--- config.mk ---
export PLATFORM = ihp-sg13g2
export DESIGN_NAME = if_fetch_ctrl
export DESIGN_NICKNAME = d
export VERILOG_FILES = /design/src/rtl/if_fetch_ctrl_pkg.sv /design/src/rtl/if_redirect_mux.sv /design/src/rtl/if_fetch_ctrl.sv
export SDC_FILE = /design/constraint.sdc
export NUM_CORES = 1
export LEC_CHECK = 0
export BUFFER_PORTS_ARGS = -buffer_cell sg13g2_buf_2
export CAP_MARGIN = 40
export CORE_MARGIN = 20
export CORE_UTILIZATION = 46
export CTS_CLUSTER_SIZE = 8
export DETAILED_ROUTE_END_ITERATION = 8
export PLACE_DENSITY_LB_ADDON = 0.12
export SYNTH_ARGS = -nofsm -noshare
export SYNTH_HDL_FRONTEND = slang
export SYNTH_SLANG_ARGS = --single-unit
export TNS_END_PERCENT = 5
--- constraint.sdc ---
create_clock -name clk -period 1.2 [get_ports clk]
set_input_delay 0.12 -clock clk [delete_from_list [all_inputs] [get_ports clk]]
set_output_delay 0.12 -clock clk [all_outputs]
set_load 0.1 [all_outputs]
--- src/rtl/if_fetch_ctrl_pkg.sv ---
// Shared constants, state encoding and redirect payload for the IF0 fetch sequencer.
package if_fetch_ctrl_pkg;

  localparam int unsigned WORD    = 32;
  localparam int unsigned ERA_W   = WORD;
  localparam int unsigned ENTRY_W = WORD;

  localparam logic [WORD-1:0] PC_RST  = 32'h1C00_0000;
  localparam logic [WORD-1:0] PC_STEP = 32'd4;

  typedef enum logic [1:0] {
    ST_RUN  = 2'd0,
    ST_WAIT = 2'd1,
    ST_DROP = 2'd2
  } fetch_state_e;

  typedef struct packed {
    logic            valid;
    logic [WORD-1:0] target;
  } redirect_t;

  // Instructions are word aligned; low address bits of any redirect are discarded.
  function automatic logic [WORD-1:0] align_word(input logic [WORD-1:0] pc);
    return {pc[WORD-1:2], 2'b00};
  endfunction

endpackage

--- src/rtl/if_redirect_mux.sv ---
// Priority select of the fetch redirect source: exception > ertn > branch.
module if_redirect_mux
  import if_fetch_ctrl_pkg::*;
(
  input  logic               excp_valid_i,
  input  logic [ENTRY_W-1:0] excp_entry_i,
  input  logic               ertn_valid_i,
  input  logic [ERA_W-1:0]   ertn_era_i,
  input  logic               br_valid_i,
  input  logic [WORD-1:0]    br_target_i,
  output redirect_t          redirect_o
);

  always_comb begin
    redirect_o = '0;
    if (excp_valid_i) begin
      redirect_o.valid  = 1'b1;
      redirect_o.target = align_word(WORD'(excp_entry_i));
    end else if (ertn_valid_i) begin
      redirect_o.valid  = 1'b1;
      redirect_o.target = align_word(WORD'(ertn_era_i));
    end else if (br_valid_i) begin
      redirect_o.valid  = 1'b1;
      redirect_o.target = align_word(br_target_i);
    end
  end

endmodule

--- src/rtl/if_fetch_ctrl.sv ---
// IF0 fetch sequencer: owns the fetch PC, keeps one iCache request in flight,
// discards responses made stale by redirects and drives the IF0->IF1 register.
module if_fetch_ctrl
  import if_fetch_ctrl_pkg::*;
(
  input  logic               clk,
  input  logic               rst,
  input  logic               id_stall,
  input  logic               br_valid,
  input  logic [WORD-1:0]    br_target,
  input  logic               excp_valid,
  input  logic [ENTRY_W-1:0] excp_entry,
  input  logic               ertn_valid,
  input  logic [ERA_W-1:0]   ertn_era,
  output logic               ic_req_valid,
  output logic [WORD-1:0]    ic_req_addr,
  input  logic               ic_req_ready,
  input  logic               ic_rsp_valid,
  output logic               ic_rsp_ready,
  output logic [WORD-1:0]    fetch_pc,
  output logic               fetch_valid,
  output logic               if0_if1_stall,
  output logic               if0_if1_clear
);

  fetch_state_e    state_q, state_d;
  logic [WORD-1:0] pc_q, pc_d;
  logic [WORD-1:0] req_pc_q, req_pc_d;
  redirect_t       redir;

  if_redirect_mux u_redirect_mux (
    .excp_valid_i (excp_valid),
    .excp_entry_i (excp_entry),
    .ertn_valid_i (ertn_valid),
    .ertn_era_i   (ertn_era),
    .br_valid_i   (br_valid),
    .br_target_i  (br_target),
    .redirect_o   (redir)
  );

  // State and PC registers.
  always_ff @(posedge clk) begin
    if (rst) begin
      state_q  <= ST_RUN;
      pc_q     <= PC_RST;
      req_pc_q <= PC_RST;
    end else begin
      state_q  <= state_d;
      pc_q     <= pc_d;
      req_pc_q <= req_pc_d;
    end
  end

  // Next state and handshake outputs; the IF0->IF1 controls react in the same cycle.
  always_comb begin
    state_d       = state_q;
    pc_d          = pc_q;
    req_pc_d      = req_pc_q;
    ic_req_valid  = 1'b0;
    ic_rsp_ready  = 1'b0;
    fetch_valid   = 1'b0;
    if0_if1_clear = redir.valid;
    if0_if1_stall = id_stall & ~redir.valid;

    unique case (state_q)
      ST_RUN: begin
        ic_req_valid = ~redir.valid;
        if (redir.valid) begin
          pc_d = redir.target;
        end else if (ic_req_ready) begin
          req_pc_d = pc_q;
          pc_d     = pc_q + PC_STEP;
          state_d  = ST_WAIT;
        end
      end

      ST_WAIT: begin
        ic_rsp_ready = ~id_stall | redir.valid;
        if (redir.valid) begin
          // A response arriving with the redirect is consumed and dropped here.
          pc_d    = redir.target;
          state_d = ic_rsp_valid ? ST_RUN : ST_DROP;
        end else if (ic_rsp_valid && !id_stall) begin
          fetch_valid = 1'b1;
          state_d     = ST_RUN;
        end
      end

      ST_DROP: begin
        ic_rsp_ready = 1'b1;
        if (redir.valid) begin
          pc_d = redir.target;
        end
        if (ic_rsp_valid) begin
          state_d = ST_RUN;
        end
      end

      default: begin
        state_d = ST_RUN;
      end
    endcase

    if (rst) begin
      ic_req_valid  = 1'b0;
      ic_rsp_ready  = 1'b0;
      fetch_valid   = 1'b0;
      if0_if1_clear = 1'b0;
      if0_if1_stall = 1'b0;
    end
  end

  assign ic_req_addr = pc_q;
  assign fetch_pc    = req_pc_q;

endmodule

==> results of run 1 <==
==> logic make-up after synthesis <==
| logic type | synth area share, % |
|---|---|
| buffers and inverters | 7.938 |
| and+or+nand+nor | 25.73 |
| muxes | 0.9830 |
| DFF | 41.14 |
| AOI/OAI and AO/OA | 24.02 |
| other | 0.1966 |
==> per-stage QoR <==
stage | cells | power, mW | utilization, % | hold WS, ns
after floorplan | 609 | 3.588 | - | 0.2354
after global placement | 830 | 3.901 | 66.21 | 0.2851
after detailed placement | 830 | 3.920 | 66.21 | 0.2886
after CTS | 870 | 5.714 | 70.34 | 0.03594
after global routing | 872 | 5.899 | 71.17 | 0.04667
final | 872 | 5.713 | 71.17 | 0.05340
==> layout by cell type (no fill, tap or decap) <==
cell           count
a21o_1             3
and2_1            11
a21oi_2            3
nor3_2             3
and3_1             4
tiehi             62
nand2_2            1
a22oi_1           36
dlygate4sd3_1      1
buf_2            187
nand2b_1           2
nor2_2             1
or4_1              2
nor2_1            28
or2_1              3
inv_2              1
inv_1             20
buf_8             25
a21oi_1           63
o21ai_1           72
nor2b_1            4
nand2_1           97
tielo              4
and4_1             5
buf_1             91
or3_1              3
nor3_1             9
buf_4              9
nand3_1           14
mux2_1             4
nand4_1           12
dfrbpq_1          41
nor4_1             6
nand3b_1           2
a221oi_1           6
dfrbpq_2          21
buf_16             5
nor4_2            11
==> metal layers <==
metal	part of all wire [%]	global-route usage [%]
Metal5	0.0045	0
Metal4	5.3	0
Metal2	50	26.22
Metal3	45	16.66
==> worst max-delay path: stages (launching register included) <==
cell and delay [ns]:
dfrbpq_2 0.19, nand4_1 0.22, buf_2 0.16, nor4_1 0.22, and4_1 0.22, o21ai_1 0.06, a21oi_1 0.08
==> flip-flops by register name, indices dropped and copies added, names as in the netlist <==
name	count
fetch_pc	30
ic_req_addr	30
state_q	2
==> layout make-up <==
cell class | instances | area [µm²]
inverter | 19 | 105.2
multi-input combinational | 405 | 3877
fill | 777 | 4402
sequential | 62 | 3075
clock buffer | 30 | 486.3
clock inverter | 2 | 10.89
timing repair buffer | 288 | 2834
tie | 66 | 479.0
==> where the power goes <==
group / switching, mW / total (mW) / internal, mW
Combinational: 0.688 / 0.992 / 0.304
Clock: 0.661 / 1.79 / 1.13
Sequential: 0.0409 / 2.93 / 2.89
==> repair_timing <==
action,in CTS,in global routing
pin swaps,12,13
setup buffers,7,2
hold buffers,1,0
cloned,0,0
endpoints found under the hold margin,1,0
resized for setup,14,17
endpoints found under the setup margin,20,28
==> final timing paths <==
path,from,to,cells past startpoint
worst min register to register,fetch_pc[14],fetch_pc[14],2
worst max register to register,ic_req_addr[17],ic_req_addr[24],6
worst min-delay path,excp_entry[11],ic_req_addr[11],3
worst max-delay path,ic_req_addr[17],ic_req_addr[24],6
==> run summary, run 1 <==
Routed wire length on Metal3: 10040 µm
Critical Path RT: 1.40 ns
CP Class: reg2reg
# clock sinks: 62
Hpwl dp: 18070 µm
Final Critical Period: 1.278 ns
Tightest Hold Check Type: in2reg
Setup Viol. Count Final: 15
IO Pins: 173
Vias in the first global route: 4901
Root Buffer: buf_4
Most instantiated library cell after synthesis: nand2_1
H-tree depth: 4
Largest cells by area after synthesis: dfrbpq_1 41%, nand2_1 9.6%, o21ai_1 8.8%
Initial core utilization: 48.36%
Worst-margin pin slew: 0.2590 ns
Initial antenna violation count: 0
Detailed Route WL: 22410 µm
Nets: 963
Post-DRT Antenna Nets: 0
Pwr Density: 525.6 nW/µm²
Metal2 Wirelength: 11170 µm
CP Data Arrival Time: 1.48 ns
CTS max path bufs: 2
Antenna Cells: 0
Setup WS pre-CTS: -0.1130 ns
Die Span Y: 166.7 µm
All-Layer GR Usage: 10.45%
Synth top area share: 41.14%
Final worst slack: -0.07831 ns
Top post-synthesis cells by count: 98 x nand2_1, 72 x o21ai_1, 65 x a21oi_1
Synth area leader: dfrbpq_1
Max FO, Critical Path: 4
Clock latency on the worst-skew pair: 0.33 ns
Lkg Pwr: 342.3 nW
Primary FF master, synth: dfrbpq_1
DR vias: 5133
Average wire per standard cell: 25.69 µm
Fmax: 782.3 MHz
Wire length on Metal4: 1193 µm
CTS Buf Count: 17
RSZ-0062 raised after global routing: yes
Synth unique cells: 32
Max Cap Viol: 0
Drt first-iter violations: 331
Clock transition at path regs: 0.04 ns
Core Area: 15270 µm²
FF-to-FF setup slack: -0.08 ns
Vias per cell: 5.886
First drt pass iteration count: 5
TritonCTS clock tree: done
Largest net degree at the start of global routing: 17
Status: finished, violations left
Placed instance area: 10110 µm²
Cell count after synthesis: 545
#FFs+latches synth: 62
FP Rows: 32
Pins over their fanout limit: 1
Ys Warns: 1
DR DRC count: 0
Setup TNS after final layout: -0.6672 ns
Max-slew violations: 0
Layout area overhead: 47.18%
Critical Path End Type: flip-flop
IO Port Bufs: 162
Max_slew headroom: 89.67%
Type of origin of the critical path: flip-flop
Final clock skew: 0.005617 ns
Die area: 27790 µm²
Global-route wire length before repair: 33410 µm
Syn avg cell area: 13.55 µm²
Die width: 166.7 µm
Fraction of layout cells with a size suffix above 1: 30.62%
Fin area: 10870 µm²
Period utilisation layout: 106.5%
Mapped Area: 7385 µm²
Sequential area share after synthesis: 41.14%
GRT overflow: 0
Violated checks: fanout limit, setup timing
Final Hold Viols: 0
VDD IR max: 10880 µV
RePlAce Congestion: 0.6272
# Taps: 0
(Power assumes the default switching activity.)
==> run 2: changes to the inputs <==
- PLACE_DENSITY: not set -> 0.78
- PLACE_DENSITY_LB_ADDON: 0.12 -> not set
==> run summary, run 2 (same netlist as run 1, synthesis figures left out) <==
Max FO, Critical Path: 2
Commonest non-fill, non-tap cell in the layout: buf_2
# Taps: 0
Buf+Inv Stages, Crit Path: 1
IO Port Bufs: 162
Detailed Route WL: 22430 µm
Routed wire length on Metal3: 10150 µm
Fin area: 10800 µm²
Tightest Hold Check Type: in2reg
Max-slew violations: 0
Setup Viol. Count Final: 14
Worst path max stage delay: 0.21 ns
Wire length on Metal4: 1166 µm
Layout area overhead: 46.19%
Type of origin of the critical path: flip-flop
DR vias: 5090
Top delay family on crit path: simple AND/OR/NAND/NOR gates
Max_slew headroom: 88.68%
First drt pass iteration count: 5
Placed instance area: 10090 µm²
Clock latency on the worst-skew pair: 0.34 ns
Max Cap Viol: 0
Nets: 961
Core Area: 15270 µm²
Die Span Y: 166.7 µm
CTS Buf Count: 17
Global-route wire length before repair: 34050 µm
Slowest CP cell: nor4_2
CTS max path bufs: 2
Metal2 Wirelength: 11080 µm
Average wire per standard cell: 25.78 µm
Total design power: 5.706 mW
Antenna Cells: 0
Initial core utilization: 48.36%
Vias per cell: 5.851
Largest net degree at the start of global routing: 17
Clock transition at path regs: 0.03 ns
Final Critical Period: 1.258 ns
Commonest non-fill, non-tap cells in the layout: 183 x buf_2, 96 x nand2_1, 96 x buf_1
H-tree depth: 4
Die area: 27790 µm²
Drt first-iter violations: 402
Pwr Density: 528.5 nW/µm²
Status: finished, violations left
Vias in the first global route: 4938
IO Pins: 173
RePlAce Congestion: 0.6514
TritonCTS clock tree: done
Most frequent CP cell: nand4_1
RSZ-0062 raised after global routing: yes
FP Rows: 32
Violated checks: fanout limit, setup timing
Critical Path RT: 1.42 ns
Fillers: 750
DR DRC count: 0
Initial antenna violation count: 0
VDD IR max: 17680 µV
Pins over their fanout limit: 1
Final clock skew: 0.009888 ns
CP Class: reg2reg
All-Layer GR Usage: 10.74%
CP Data Arrival Time: 1.47 ns
Fraction of layout cells with a size suffix above 1: 29.66%
Post-DRT Antenna Nets: 0
Hpwl dp: 18350 µm
Final worst slack: -0.05752 ns
Final Hold Viols: 0
Lkg Pwr: 355.4 nW
Root Buffer: buf_4
Critical Path End Type: flip-flop
# clock sinks: 62
Period utilisation layout: 104.8%
Die width: 166.7 µm
GRT overflow: 0
Multi-input logic area: 3839 µm²
Worst-margin pin slew: 0.2837 ns
Fmax: 795.2 MHz
FF+latch area: 3075 µm²
CP cell instances: nand4_1 -> nor4_2 -> buf_1 -> nand4_1 -> and3_1 -> or4_1
==> run 2: cell type report <==
type,count,area share (%)
timing repair buffer,286,25.93
clock inverter,2,0.1008
inverter,19,0.9748
sequential,62,28.49
multi-input combinational,405,35.56
clock buffer,30,4.504
tie,66,4.437
==> run 2: per-layer routing <==
metal   track usage [%]  up-vias  share of wire [%]
Metal5                0        -               0.14
Metal4           0.5321       13                5.2
Metal3            17.27      243                 45
Metal2            26.19     2284                 49
Metal1                -     2550                  -
==> run 2: power by group <==
group,total (mW),switching [mW],internal [mW]
combinational,0.993,0.688,0.305
sequential,2.93,0.0415,2.89
clock,1.78,0.650,1.13
==> run 2: final timing paths <==
check                                      from         endpoint  slack (ns)  depth (start not counted)
worst max register to register  ic_req_addr[13]  ic_req_addr[31]       -0.06                          6
worst min register to register     fetch_pc[14]     fetch_pc[14]        0.30                          2
worst min-delay path             excp_entry[11]  ic_req_addr[11]        0.04                          3
worst max-delay path            ic_req_addr[13]  ic_req_addr[31]       -0.06                          6
==> run 2: worst register-to-register path, stage by stage (launching register included) <==
cell	delay [ns]
dfrbpq_1	0.18
nand4_1	0.19
nor4_2	0.21
buf_1	0.12
nand4_1	0.13
and3_1	0.13
or4_1	0.18
==> run 2: what timing repair did <==
| item | CTS | global route |
|---|---|---|
| pin swaps | 12 | 2 |
| setup endpoints to repair | 22 | 28 |
| setup buffers | 9 | 0 |
| hold buffers | 1 | 0 |
| endpoints found under the hold margin | 1 | 0 |
| gates resized for setup | 15 | 10 |
==> run 2: metrics by stage <==
step                      util, %  setup TNS [ns]  instances  worst slack, ns  hold WS [ns]
after floorplan                 -          -4.598        609          -0.2951        0.2354
after global placement      66.10        -0.02478        828         -0.01480        0.2863
after detailed placement    66.10         -0.5452        828         -0.06156        0.2912
after CTS                   70.24         -0.1276        870         -0.04211       0.02189
after global routing        70.70          -1.796        870          -0.1309      0.007724
final                       70.70         -0.3262        870         -0.05752       0.03721
==> run 3: changes to the inputs <==
==> constraint.sdc (replaced) <==
create_clock -name clk -period 1.2 [get_ports clk]
set_input_delay 0.18 -clock clk [delete_from_list [all_inputs] [get_ports clk]]
set_output_delay 0.18 -clock clk [all_outputs]
set_load 0.1 [all_outputs]
==> run summary, run 3 (same netlist as run 1, synthesis figures left out) <==
Status: finished, violations left
Violated checks: fanout limit, setup timing
CTS Buf Count: 17
Worst path max stage delay: 0.19 ns
Reg-to-Reg End: ic_req_addr[21]
Pwr Density: 523.7 nW/µm²
Final Critical Period: 1.264 ns
Worst R2R Start: ic_req_addr[16]
DR DRC count: 0
Commonest non-fill, non-tap cell in the layout: buf_2
# clock sinks: 62
Vias per cell: 5.786
Antenna Cells: 0
Max-slew violations: 0
Buf+Inv Stages, Crit Path: 3
Final worst slack: -0.06404 ns
Die width: 166.7 µm
Fraction of layout cells with a size suffix above 1: 30.76%
RSZ-0062 raised after global routing: yes
Hold-fix buffers, CTS: 0
Fin util: 71.48%
Period utilisation layout: 105.3%
Vias in the first global route: 4917
Initial antenna violation count: 0
Global-route wire length before repair: 33750 µm
Type of origin of the critical path: flip-flop
WHS Path Cells: 3
Fmax: 791.1 MHz
CTS max path bufs: 2
Setup Viol. Count Final: 17
Critical path origin: state_q[1]
CP Class: reg2out
Post-DRT Antenna Nets: 0
Average wire per standard cell: 25.83 µm
All-Layer GR Usage: 10.61%
IO Port Bufs: 162
Lkg Pwr: 348.5 nW
Root Buffer: buf_4
First drt pass iteration count: 4
CP cell instances: buf_2 -> inv_2 -> nand2_2 -> a21o_1 -> a21oi_2 -> buf_16
Clock transition at path regs: 0.03 ns
Layout area overhead: 47.81%
Nets: 959
Commonest non-fill, non-tap cells in the layout: 177 x buf_2, 95 x nand2_1, 87 x buf_1
Critical Path End Type: output port
Core Area: 15270 µm²
RePlAce Congestion: 0.6468
Hpwl dp: 18100 µm
Pins over their fanout limit: 1
Max FO, Critical Path: 3
FF-to-FF setup slack: -0.06 ns
Initial core utilization: 48.36%
H-tree depth: 4
TritonCTS clock tree: done
Die Span Y: 166.7 µm
IO Pins: 173
Worst-margin pin slew: 0.2663 ns
Top delay family on crit path: compound AO/OA/AOI/OAI gates
Final clock skew: 0.005075 ns
Final Hold Viols: 0
DR vias: 5022
Slowest CP cell: dfrbpq_2
Die area: 27790 µm²
HP Start: ic_rsp_valid
Tightest Hold Check Type: in2reg
CP Data Arrival Time: 1.08 ns
Detailed Route WL: 22420 µm
Max Cap Viol: 0
Number of cells on the worst reg-to-reg path: 6
Drt first-iter violations: 320
GRT overflow: 0
Largest net degree at the start of global routing: 17
VDD IR max: 9128 µV
Max_slew headroom: 89.38%
FP Rows: 32
Clock latency on the worst-skew pair: 0.34 ns
Critical Path RT: 1.02 ns
# Taps: 0
Hold endpoint: state_q[1]
Setup TNS after final layout: -0.6071 ns
[run 3: cell types whose count changed in the layout (fill, tap and decap cells not counted), sizes merged]
cell         change
dlygate4sd3      -1
buf              -1
[run 3: layer usage]
metal   GRT usage [%]  routed length, µm  vias to the layer above
Metal2          26.56              11120                     2230
Metal3          16.71               9981                      242
Metal1              -                  -                     2548
Metal5              0                 15                        -
Metal4         0.2902               1307                        2
[run 3: worst register-to-register path, stage delays in order (launching register included)]
cell and delay, ns:
dfrbpq_2 0.18, buf_1 0.14, and4_1 0.22, and4_1 0.23
and4_1 0.20, o21ai_1 0.08, a21oi_1 0.08
[run 3: cell type report]
type / instances / area, µm²
sequential: 62 / 3068
multi-input combinational: 405 / 3881
clock buffer: 30 / 486.3
tie: 66 / 479.0
timing repair buffer: 284 / 2885
fill: 736 / 4355
inverter: 19 / 105.2
clock inverter: 2 / 10.89
[run 3: stage by stage]
step,cell area [µm²],hold slack [ns],total power [mW],cells,worst slack (ns)
after floorplan,7963,0.2954,3.583,609,-0.3564
after CTS,10740,0.02200,5.706,865,-0.07149
after global routing,10920,0.01838,5.898,868,-0.1449
after detailed placement,10100,0.2899,3.919,827,-0.07894
final,10920,0.03116,5.716,868,-0.06404
after global placement,10100,0.2851,3.894,827,-0.02956
[run 3: power breakdown]
group / internal [mW] / switching [mW] / total [mW]
Combinational: 0.314 / 0.695 / 1.01
Clock: 1.13 / 0.649 / 1.78
Sequential: 2.89 / 0.0400 / 2.93
[run 3: worst max path at each step]
stage / end / slack (ns) / depth (start not counted)
finish: ic_rsp_ready / -0.06 / 6
global route: ic_rsp_ready / -0.14 / 6
CTS: ic_req_valid / -0.07 / 5
detailed placement: ic_req_addr[28] / -0.08 / 7
global placement: ic_req_addr[20] / -0.03 / 7
floorplan: ic_req_addr[29] / -0.36 / 7
[run 3: repair_timing]
item	in CTS	in global routing
pin swaps	6	10
endpoints found under the hold margin	0	0
resized for setup	22	25
setup buffers	6	3
setup endpoints to repair	19	51
